$ cat src/rtl/clock_ctrl_pkg.sv
// Shared types and constants for the run/halt/single-step clock controller.
// Holds the FSM state encoding, the reset level of the stop output and a
// small helper used to derive the busy indication from the state.
package clock_ctrl_pkg;

    // Controller state: frozen, free-running, or releasing a counted burst.
    typedef enum logic [1:0] {
        CC_HALT = 2'd0,
        CC_RUN  = 2'd1,
        CC_STEP = 2'd2
    } t_cc_state;

    // The generated clock is frozen out of reset.
    localparam logic CC_RESET_STOP = 1'b1;

    // Any state other than HALT lets the generated clock tick.
    function automatic logic cc_is_busy(input t_cc_state s);
        return (s != CC_HALT);
    endfunction

endpackage

$ cat src/rtl/clock_ctrl_edge.sv
// Samples the generated clock on i_clk and flags its rising edges.
// Latency: o_rise is combinational from i_gen against a 1-cycle history register.
// No backpressure: one rise per generated period, never held or queued.
module clock_ctrl_edge
    import clock_ctrl_pkg::*;
(
    input  logic i_clk,
    input  logic i_rst,
    input  logic i_gen,
    output logic o_rise
);

    logic r_gen_q;

    // Previous-cycle sample of the generated clock for edge detection.
    always_ff @(posedge i_clk or posedge i_rst) begin
        if (i_rst) begin
            r_gen_q <= 1'b0;
        end else begin
            r_gen_q <= i_gen;
        end
    end

    assign o_rise = i_gen & ~r_gen_q;

endmodule

$ cat src/rtl/clock_ctrl.sv
// Run/halt/single-step controller driving the divided clock block's stop input.
// Latency: commands act on the next i_clk edge; o_stop/o_done are registered (1 cycle).
// No backpressure: command pulses are consumed in the cycle they arrive.
// Optional feature macro: CLK_CTRL_CYCLE_CNT_EN (generated-cycle counter on o_cycles).
module clock_ctrl
    import clock_ctrl_pkg::*;
#(
    parameter int p_step_w  = 8,
    parameter int p_cycle_w = 32
) (
    input  logic                 i_clk,
    input  logic                 i_rst,
    input  logic                 i_run,
    input  logic                 i_halt,
    input  logic                 i_step,
    input  logic [p_step_w-1:0]  i_step_n,
    input  logic                 i_gen,
    output logic                 o_stop,
    output logic                 o_busy,
    output logic                 o_done,
    output logic [p_cycle_w-1:0] o_cycles
);

    localparam logic [p_step_w-1:0] lp_step_one = {{(p_step_w-1){1'b0}}, 1'b1};

    t_cc_state           r_state;
    t_cc_state           w_state_nxt;
    logic [p_step_w-1:0] r_rem;
    logic [p_step_w-1:0] w_rem_nxt;
    logic [p_step_w-1:0] w_step_load;
    logic                w_rise;
    logic                w_burst_end;
    logic                r_stop;
    logic                r_done;

    clock_ctrl_edge u_edge (
        .i_clk  (i_clk),
        .i_rst  (i_rst),
        .i_gen  (i_gen),
        .o_rise (w_rise)
    );

    // A zero-length step request still releases one generated cycle.
    assign w_step_load = (i_step_n == '0) ? lp_step_one : i_step_n;

    // Next-state and remaining-count logic; halt outranks run, run outranks step.
    always_comb begin
        w_state_nxt = r_state;
        w_rem_nxt   = r_rem;
        w_burst_end = 1'b0;
        case (r_state)
            CC_HALT: begin
                // Rises cannot reach the step counter here: the load wins.
                if (!i_halt) begin
                    if (i_run) begin
                        w_state_nxt = CC_RUN;
                    end else if (i_step) begin
                        w_state_nxt = CC_STEP;
                        w_rem_nxt   = w_step_load;
                    end
                end
            end
            CC_RUN: begin
                // Step requests while free-running are dropped.
                if (i_halt) begin
                    w_state_nxt = CC_HALT;
                end
            end
            CC_STEP: begin
                if (i_halt) begin
                    w_state_nxt = CC_HALT;
                    w_rem_nxt   = '0;
                end else if (i_run) begin
                    w_state_nxt = CC_RUN;
                    w_rem_nxt   = '0;
                end else if (w_rise) begin
                    w_rem_nxt = r_rem - lp_step_one;
                    if (r_rem == lp_step_one) begin
                        w_state_nxt = CC_HALT;
                        w_burst_end = 1'b1;
                    end
                end
            end
            default: begin
                w_state_nxt = CC_HALT;
                w_rem_nxt   = '0;
            end
        endcase
    end

    // FSM state and remaining-cycle counter.
    always_ff @(posedge i_clk or posedge i_rst) begin
        if (i_rst) begin
            r_state <= CC_HALT;
            r_rem   <= '0;
        end else begin
            r_state <= w_state_nxt;
            r_rem   <= w_rem_nxt;
        end
    end

    // Registered stop and burst-complete pulse; both change on the edge after the final rise.
    always_ff @(posedge i_clk or posedge i_rst) begin
        if (i_rst) begin
            r_stop <= CC_RESET_STOP;
            r_done <= 1'b0;
        end else begin
            r_stop <= (w_state_nxt == CC_HALT);
            r_done <= w_burst_end;
        end
    end

    assign o_stop = r_stop;
    assign o_done = r_done;
    assign o_busy = cc_is_busy(r_state);

`ifdef CLK_CTRL_CYCLE_CNT_EN
    localparam logic [p_cycle_w-1:0] lp_cyc_one = {{(p_cycle_w-1){1'b0}}, 1'b1};

    logic [p_cycle_w-1:0] r_cycles;

    // Free-running count of generated rising edges, wrapping silently.
    always_ff @(posedge i_clk or posedge i_rst) begin
        if (i_rst) begin
            r_cycles <= '0;
        end else if (w_rise) begin
            r_cycles <= r_cycles + lp_cyc_one;
        end
    end

    assign o_cycles = r_cycles;
`else
    assign o_cycles = '0;
`endif

endmodule

$ cat config.mk
export PLATFORM = ihp-sg13g2
export DESIGN_NAME = clock_ctrl
export DESIGN_NICKNAME = d
export VERILOG_FILES = /design/src/rtl/clock_ctrl_pkg.sv /design/src/rtl/clock_ctrl_edge.sv /design/src/rtl/clock_ctrl.sv
export SDC_FILE = /design/constraint.sdc
export NUM_CORES = 1
export LEC_CHECK = 0
export BUFFER_PORTS_ARGS = -buffer_cell sg13g2_buf_2
export CAP_MARGIN = 20
export CORE_AREA = 30 30 93 96
export CTS_BUF_LIST = sg13g2_buf_16
export CTS_CLUSTER_DIAMETER = 40
export DETAILED_ROUTE_END_ITERATION = 6
export DIE_AREA = 0 0 123 126
export PLACE_DENSITY_LB_ADDON = 0.12
export SYNTH_ARGS = -nofsm -noshare
export SYNTH_HDL_FRONTEND = slang
export SYNTH_SLANG_ARGS = --single-unit
export TNS_END_PERCENT = 30
$ cat constraint.sdc
create_clock -name i_clk -period 1.2 [get_ports i_clk]
set_clock_uncertainty 0.05 [all_clocks]
set_input_delay 0 -clock i_clk [delete_from_list [all_inputs] [get_ports i_clk]]
set_output_delay 0 -clock i_clk [all_outputs]
set_load 0.01 [all_outputs]
# Word level (Yosys, flattened, before mapping)
# Index checks and enable logic that the tools add are counted.
[classes] eq_ne=7 n_addsub=1 bitwise_logic=3 magnitude_cmp=0 div_mod_pow=0 n_mux=22 mul=0 reduce_logical=5 shifts=0
[op_table] operator="8-bit 2-to-1 mux" n=7
[op_table] operator="8-bit one-hot mux with 3 select lines" n=1
[op_table] operator="2-bit 2-to-1 mux" n=8
[op_table] operator="8-bit by 1-bit equality test with 1-bit output (second input constant)" n=1
[op_table] operator="8-bit zero test" n=1
[op_table] operator="8-bit by 1-bit subtractor with 8-bit output (second input constant)" n=1
[op_table] operator="2-bit != test (second input constant)" n=3
[op_table] operator="2-bit one-hot mux with 3 select lines" n=1
[op_table] operator="1-bit 2-to-1 mux" n=5
[op_table] operator="5-bit AND reduction" n=1
[op_table] operator="2-bit zero test" n=2
[op_table] operator="4-bit by 3-bit != test with 1-bit output (second input constant)" n=1
[op_table] operator="2-bit by 1-bit equality test with 1-bit output (second input constant)" n=1
[op_table] operator="2-bit equality test (second input constant)" n=1
[op_table] operator="1-bit inverter" n=2
[op_table] operator="2-bit nonzero test" n=1
[op_table] operator="1-bit bitwise AND" n=1
[totals] mem_bits_rw=0 regBits=13 n_memories=0 wordCells=43 romBits=0 out_inout_bits=35 input_bits=14 latchBits=0

# Longest topological paths before layout
# Gate-level depths: netlist (run 1).
[depth] ltp_word=7 depth_mapped=6 ltp_nobuf=5

# Hierarchy
# Synthesis (run 1) repeated with hierarchy kept, for this count alone.
[hier_totals] cells_unflattened=115 area_unflattened_um2=1525.7
[modules_own_cells] module="clock_ctrl" area_each_um2=1458.6 n_inst=1 cells_per_inst=112 seq_area_each_um2=587.9
[modules_own_cells] module="clock_ctrl_edge" area_each_um2=67.1 n_inst=1 cells_per_inst=3 seq_area_each_um2=49.0

# Least setup slack after synthesis (run 1)
# Ideal clock, no wire load.
[synth_path] path_type="reg2reg" start="register r_state[0]" end="register r_rem[3]" arrival_time_ns=0.817 path_slack_ns=0.211 n_path_buf=1 setup_time_ns=0.122 synth_period_minus_slack_ns=0.989 t_required_ns=1.028 path_stages_with_launch=7 cell_sequence="dfrbpq_1 -> nor3_2 -> a21oi_1 -> nand2b_2 -> buf_8 -> o21ai_1 -> o21ai_1"
[synth_via] elab_chain_cells=3 elab_cells_between_ends=10 classes_between="eq/ne: 6; mux: 1; bitwise: 1; reduce/logical: 2"
[synth_rtl] element="start, declared" line="clock_ctrl.sv:26" rtl="t_cc_state r_state;"
[synth_rtl] element="start signal, assigned" line="clock_ctrl.sv:97" rtl="r_state <= w_state_nxt;"
[synth_rtl] element="2-bit equality test, or another cell as far along" line="clock_ctrl.sv:51" rtl="case (r_state)"
[synth_rtl] element="4-bit by 3-bit != test with 1-bit output (no source line), or another cell as far along"
[synth_rtl] element="5-bit AND reduction (no source line)"
[synth_rtl] element="end signal, assigned" line="clock_ctrl.sv:98" rtl="r_rem <= w_rem_nxt;"
[synth_rtl] element="end, declared" line="clock_ctrl.sv:28" rtl="logic [p_step_w-1:0] r_rem;"
# Parallel ways exist; a longest one is shown, timed or not.
# A chain may end at the register's enable or synchronous reset.

# Worst setup path after layout (run 1)
[layout_path] start="register r_state[0]" end="register r_rem[5]"
# Same word-level chain as after synthesis.

==> reports/qor_table.md, run 1 <==
| Quantity | Reported |
| --- | --- |
| Power density over the cells | 739 nW/µm² |
| TritonCTS clock tree | done |
| Reported max-cap violation count | 0 |
| Synth area leader | sg13g2_dfrbpq_1 |
| Area delta synth->final | 20.1% |
| Max-slew violations | 0 |
| Number of port buffers | 16 |
| Overall track demand over capacity in global routing | 3.19% |
| Class of the worst hold path | primary input to flip-flop |
| Tapcells inserted | 0 |
| Final core utilization | 46.0% |
| Post-synthesis cell area | 1540 µm² |
| Count of unique library cells instantiated by Yosys | 24 |
| Final HPWL from detailed placement | 3210 µm |
| Vias in the first global route | 693 |
| Count of pins on the block boundary | 49 |
| Antenna-violating nets left | 0 |
| Buffer levels on the longest clock path | 2 |
| Number of rows created at floorplan | 17 |
| Worst setup SP type | flip-flop |
| Pin count of the biggest net entering global routing | 9 |
| Clock sink total | 13 |
| Fin crit share | 91.3% |
| Least-Margin Pin Slew | 0.244 ns |
| Crit path DAT | 1.04 ns |
| Peak supply drop | 0.763 mV |
| Post-layout instance count excluding filler cells | 137 |
| Share of final-layout standard cells stronger than drive strength 1 | 17.5% |
| Sequential cell area fraction in the yosys report | 41.4% |
| Violation count after the first detailed-routing iteration | 24 |
| Highest-count cells in the layout ignoring fill and taps | sg13g2_tielo, sg13g2_o21ai_1, sg13g2_buf_2 |
| Endpoints failing setup | 0 |
| Average routed wire per standard cell | 26.2 µm |
| Synthesized netlist cell count | 114 |
| CTS-repair resized insts | 0 |
| Setup crit end kind | flip-flop |
| Worst-path maximum fanout | 8 |
| Gpl congestion | 0.550 |
| Wire length of the first global-routing pass | 5060 µm |
| Leading cell type in the layout, fill and taps excluded | sg13g2_tielo |
| Highest achievable clock rate | 912 MHz |
| Reg clk slew, reported paths | 0.02 ns |
| Number of diodes | 0 |
| Max_slew headroom | 90.3% |
| Via count | 664 |
| Flop and latch count out of synthesis | 13 |
| Area fraction of the dominant cell type after synthesis | 41.4% |
| Pins over their fanout limit | 0 |
| Placed instance count | 132 |
| Startpoint-to-endpoint class of the critical path | flip-flop to flip-flop |
| Floorplan core area | 4010 µm² |
| Overflow left after global routing | 0 |
| Worst endpoint required time | 1.15 ns |
| Layout Nets | 152 |
| Horizontal die dimension | 123 µm |
| Initial antenna violation count | 0 |
| DR pass1 iterations | 2 |
| DRC | 0 |
| Max H-tree Level | 1 |
| Filler Cells Inserted | 253 |
| Via count normalized by instance count | 4.85 |
| Sum of negative setup slack | 0 ns |
| Floorplan die area | 15500 µm² |
| Final Routed Wirelength | 3580 µm |
| Vertical extent of the die | 126 µm |
| Warnings from Yosys | 1 |
| Initial core utilization | 38.3% |
| Clock buffer count from CTS | 3 |
| RSZ-0062 raised after global routing | no |
| Clock Latency Late Sink | 0.12 ns |
| Buffer cell driving the clock tree root | sg13g2_buf_16 |
| Cell types occupying the most area after synthesis | sg13g2_dfrbpq_1, sg13g2_buf_1, sg13g2_o21ai_1, sg13g2_a21oi_1, sg13g2_nor2_1 |
| Result of the run | complete, no violations |
| Leak pwr | 143 nW |
| Synthesized area divided by synthesized cell count | 13.5 µm² |
| Minimum period implied by the final worst setup slack | 1.10 ns |
| Final hold vios | 0 |
synth_stat cells:
cell and number:
sg13g2_nand2b_1 3, sg13g2_nor3_2 1, sg13g2_nor4_1 2, sg13g2_nor2_1 6, sg13g2_and3_1 1, sg13g2_inv_1 7
sg13g2_or4_1 2, sg13g2_a22oi_1 4, sg13g2_nor2b_1 1, sg13g2_a21o_1 2, sg13g2_mux2_1 1, sg13g2_nand3_1 2
sg13g2_nand2_2 1, sg13g2_buf_1 32, sg13g2_nor4_2 1, sg13g2_tielo 1, sg13g2_dfrbpq_1 13, sg13g2_o21ai_1 17
sg13g2_buf_8 1, sg13g2_and2_1 4, sg13g2_nor3_1 1, sg13g2_a21oi_1 8, sg13g2_nand2b_2 1, sg13g2_nand2_1 2
through the flow:
step / instance area [µm²] / hold slack, ns / worst slack, ns / power [mW]
detailed placement: 1690 / 0.0513 / 0.103 / 0.873
global route: 1850 / 0.0260 / 0.0161 / 1.41
CTS: 1850 / 0.0177 / 0.0948 / 1.36
global placement: 1690 / 0.0493 / 0.110 / 0.878
floorplan: 1760 / -0.0178 / 0.211 / 0.839
finish: 1850 / 0.0271 / 0.104 / 1.36
flip-flops by register name (all words and copies together) (netlist names):
signal	flops
o_done	1
o_stop	1
r_rem	8
r_state	2
u_edge.r_gen_q	1
kinds of logic (layout without fill, tap and decap cells):
kind of cell,after synthesis,count (layout),share of synthesized area [%]
buffers and inverters,40,32,19.1
AND/OR/NAND/NOR,28,28,18.5
AO/OA/AOI/OAI,31,31,19.2
multiplexers,1,1,1.18
flip-flops,13,13,41.4
other,1,32,0.472
power by group:
part | switching (mW) | total [mW] | internal (mW)
Combinational | 0.108 | 0.171 | 0.0634
Clock | 0.119 | 0.485 | 0.366
Sequential | 0.0395 | 0.707 | 0.668
Total | 0.266 | 1.36 | 1.10
final timing paths:
check	slack, ns	end	from	cells after the start
max	0.10	r_rem[5]$_DFFE_PP0P_	r_state[0]$_DFF_PP0_	6
min	0.03	o_stop$_DFF_PP1_	i_run	3
max reg2reg	0.10	r_rem[5]$_DFFE_PP0P_	r_state[0]$_DFF_PP0_	6
min reg2reg	0.27	r_rem[2]$_DFFE_PP0P_	r_rem[2]$_DFFE_PP0P_	2
max in group asynchronous	0.68	r_rem[4]$_DFFE_PP0P_	i_rst	3
min in group asynchronous	0.14	r_state[0]$_DFF_PP0_	i_rst	2
worst max-delay path: stages, from the launching register on:
cell and delay, ns:
sg13g2_dfrbpq_1 0.20, sg13g2_nor3_2 0.16, sg13g2_a21oi_1 0.10, sg13g2_nand2b_2 0.17
sg13g2_buf_4 0.13, sg13g2_o21ai_1 0.11, sg13g2_o21ai_1 0.07
final cells by class:
| cell class | count | area (µm²) | area share, % |
|---|---|---|---|
| Timing Repair Buffer | 21 | 198 | 10.7 |
| Tie cell | 32 | 232 | 12.6 |
| Clock inverter | 1 | 5.44 | 0.295 |
| Sequential cell | 13 | 637 | 34.5 |
| Clock buffer | 3 | 136 | 7.37 |
| Multi-Input combinational cell | 60 | 599 | 32.4 |
| Inverter | 7 | 38.1 | 2.06 |
per-layer routing:
metal   track usage [%]  vias up  wire (µm)
Metal1                -      381          -
Metal4                0        0          0
Metal5                0        -          0
Metal3             5.45        0       1700
Metal2             7.56      283       1880
repair_timing:
action,4_1_cts,5_1_grt
hold buffers,1,0
endpoints found under the hold margin,1,0
endpoints found under the setup margin,0,4
setup buffers,0,0
Note: power is estimated with default switching activity, not from simulation.
==> run 2, diff against run 1 <==
clock period = 0.9 ns   (was 1.2 ns; I/O delays follow)
==> reports/qor_table.md, run 2 (synthesis results as in run 1) <==
| Quantity | Reported | Delta |
| --- | --- | --- |
| Result of the run | complete, but fails checks | was complete, no violations |
| Violations in the final reports | negative setup slack |  |
| Registers with the most flip-flops | r_rem x8, r_state x2 | unchanged |
| Share of final-layout standard cells stronger than drive strength 1 | 23.5% | was 17.5% |
| First element of the critical path | r_state[0]$_DFF_PP0_ | unchanged |
| Number of rows created at floorplan | 17 | unchanged |
| Clock buffer count from CTS | 3 | unchanged |
| CP Buf/Inv Count | 1 | unchanged |
| FF-to-FF End | r_rem[4]$_DFFE_PP0P_ | was r_rem[5]$_DFFE_PP0P_ |
| Flip-flop count of the largest register after layout | 8 | unchanged |
| Final Routed Wirelength | 4020 µm | was 3580 µm |
| Floorplan die area | 15500 µm² | unchanged |
| Pin count of the biggest net entering global routing | 9 | unchanged |
| Layout Nets | 177 | was 152 |
| Path depth of the worst reg2reg path | 6 | unchanged |
| Endpoint of the most critical setup path | r_rem[4]$_DFFE_PP0P_ | was r_rem[5]$_DFFE_PP0P_ |
| Final instance area | 2100 µm² | was 1850 µm² |
| Count of pins on the block boundary | 49 | unchanged |
| Startpoint-to-endpoint class of the critical path | flip-flop to flip-flop | unchanged |
| Fin worst setup slack | -0.0792 ns | was 0.104 ns |
| Floorplan core area | 4010 µm² | unchanged |
| Fin crit share | 109% | was 91.3% |
| Horizontal die dimension | 123 µm | unchanged |
| Overflow left after global routing | 0 | unchanged |
| Number of diodes | 0 | unchanged |
| Number of port buffers | 16 | unchanged |
| Peak supply drop | 4.98 mV | was 0.763 mV |
| Max-slew violations | 0 | unchanged |
| Final HPWL from detailed placement | 3470 µm | was 3210 µm |
| Crit. path cell count | 6 | unchanged |
| Kind of cell adding the most delay to the critical path | simple AND/OR/NAND/NOR gates | unchanged |
| Critical Path Max Stage Delay | 0.18 ns | was 0.20 ns |
| Clock Latency Late Sink | 0.12 ns | about the same |
| Least-Margin Pin Slew | 0.213 ns | was 0.244 ns |
| Standard cell with the maximum stage delay on the critical path | sg13g2_dfrbpq_2 | was sg13g2_dfrbpq_1 |
| Placed instance count | 156 | was 132 |
| Initial antenna violation count | 0 | unchanged |
| Highest-count cells in the layout ignoring fill and taps | sg13g2_tielo, sg13g2_buf_1, sg13g2_buf_2 | was sg13g2_tielo, sg13g2_o21ai_1, sg13g2_buf_2 |
| Leak pwr | 126 nW | was 143 nW |
| Buffer levels on the longest clock path | 2 | unchanged |
| Vertical extent of the die | 126 µm | unchanged |
| Placed Instance Area | 1910 µm² | was 1690 µm² |
| Highest achievable clock rate | 1020 MHz | was 912 MHz |
| Cell seen most often among critical-path stages | sg13g2_and2_2 | was sg13g2_o21ai_1 |
| Max H-tree Level | 1 | unchanged |
| Via count | 792 | was 664 |
| Register ranked first by flip-flop count | r_rem | unchanged |
| Worst setup SP type | flip-flop | unchanged |
| Max_slew headroom | 91.5% | was 90.3% |
| RSZ-0062 raised after global routing | yes | was no |
| Worst endpoint required time | 0.84 ns | was 1.15 ns |
| DR pass1 iterations | 4 | was 2 |
| Crit-path cells | nor3_2, buf_2, and2_2, and2_2, a22oi_1, o21ai_1 | was nor3_2, a21oi_1, nand2b_2, buf_4, o21ai_1, o21ai_1 |
| Overall track demand over capacity in global routing | 3.58% | was 3.19% |
| Initial core utilization | 38.3% | unchanged |
| Tapcells inserted | 0 | unchanged |
| Pins over their fanout limit | 0 | unchanged |
| Class of the worst hold path | primary input to flip-flop | unchanged |
| Wire length of the first global-routing pass | 6030 µm | was 5060 µm |
| Vias in the first global route | 864 | was 693 |
| Crit path DAT | 0.92 ns | was 1.04 ns |
| Violation count after the first detailed-routing iteration | 36 | was 24 |
| FF-to-FF setup slack | -0.08 ns | was 0.10 ns |
| Clock sink total | 13 | unchanged |
| Endpoints failing setup | 9 | was 0 |
| Buffer cell driving the clock tree root | sg13g2_buf_16 | unchanged |
| Leading cell type in the layout, fill and taps excluded | sg13g2_tielo | unchanged |
| TritonCTS clock tree | done | unchanged |
| Average routed wire per standard cell | 24.8 µm | was 26.2 µm |
| DRC | 0 | unchanged |
| Minimum period implied by the final worst setup slack | 0.979 ns | was 1.10 ns |
| Reg2reg start | r_state[0]$_DFF_PP0_ | unchanged |
| Area delta synth->final | 36.8% | was 20.1% |
| Power density over the cells | 913 nW/µm² | was 739 nW/µm² |
| Post-layout instance count excluding filler cells | 162 | was 137 |
| Reg clk slew, reported paths | 0.02 ns | about the same |
| Gpl congestion | 0.511 | was 0.550 |
| Worst-path maximum fanout | 5 | was 8 |
| Reported max-cap violation count | 0 | unchanged |
| Via count normalized by instance count | 4.89 | was 4.85 |
| Pwr Total | 1.92 mW | was 1.36 mW |
| Antenna-violating nets left | 0 | unchanged |
| Setup crit end kind | flip-flop | unchanged |
| Final hold vios | 0 | unchanged |
run 2: cell types whose count changed in the layout (fill, tap and decap cells not counted), moves of 2 or more:
cell,previous run,this run
sg13g2_and2_2,0,2
sg13g2_and2_1,4,2
sg13g2_buf_1,3,21
sg13g2_buf_8,0,2
sg13g2_buf_2,16,20
run 2: worst reg2reg max path: stages (launching register included):
cell	delay, ns
sg13g2_dfrbpq_2	0.18
sg13g2_nor3_2	0.10
sg13g2_buf_2	0.11
sg13g2_and2_2	0.13
sg13g2_and2_2	0.12
sg13g2_a22oi_1	0.06
sg13g2_o21ai_1	0.09
run 2: cell type report:
cell class                 instances  area (µm²)
tie                               32         232
clock inverter                     1        5.44
fill                             255        1910
clock buffer                       3         136
timing repair buffer              46         426
inverter                           7        38.1
sequential                        13         639
multi-input combinational         60         626
run 2: per-stage QoR:
stage	hold slack (ns)	utilization (%)	setup WS (ns)	TNS, ns
floorplan	-0.0178	-	-0.0486	-0.243
global placement	0.0487	47.6	-0.0831	-0.446
detailed placement	0.0510	47.6	-0.0806	-0.472
CTS	0.0239	52.2	-0.0698	-0.378
global route	0.0416	52.4	-0.129	-1.01
finish	0.0247	52.4	-0.0792	-0.430
run 2: how the worst min path moves through the flow:
stage	from	endpoint	slack [ns]	depth (start not counted)
after CTS	i_run	o_stop$_DFF_PP1_	0.02	3
after detailed placement	i_gen	u_edge.r_gen_q$_DFF_PP0_	0.05	1
after global placement	i_gen	u_edge.r_gen_q$_DFF_PP0_	0.05	1
after floorplan	i_gen	u_edge.r_gen_q$_DFF_PP0_	-0.02	0
final	i_run	o_stop$_DFF_PP1_	0.02	3
after global routing	i_run	o_stop$_DFF_PP1_	0.04	3
run 2: layer usage:
layer / wire length (µm) / track usage, % / vias up
Metal3: 1660 / 5.49 / 16
Metal1: - / - / 432
Metal2: 2320 / 9.29 / 344
Metal4: 41 / 0 / 0
Metal5: 0 / 0 / -
run 2: power by group:
group | internal (mW) | total, mW | switching [mW]
clock network | 0.488 | 0.648 | 0.160
registers | 0.891 | 0.930 | 0.0386
logic | 0.147 | 0.342 | 0.195
total | 1.53 | 1.92 | 0.393
run 2: what timing repair did:
item | 4_1_cts | 5_1_grt
endpoints found under the hold margin | 1 | 0
setup buffers | 0 | 1
pin swaps | 5 | 1
gates resized for setup | 7 | 1
hold buffers | 1 | 0
setup endpoints to repair | 10 | 10
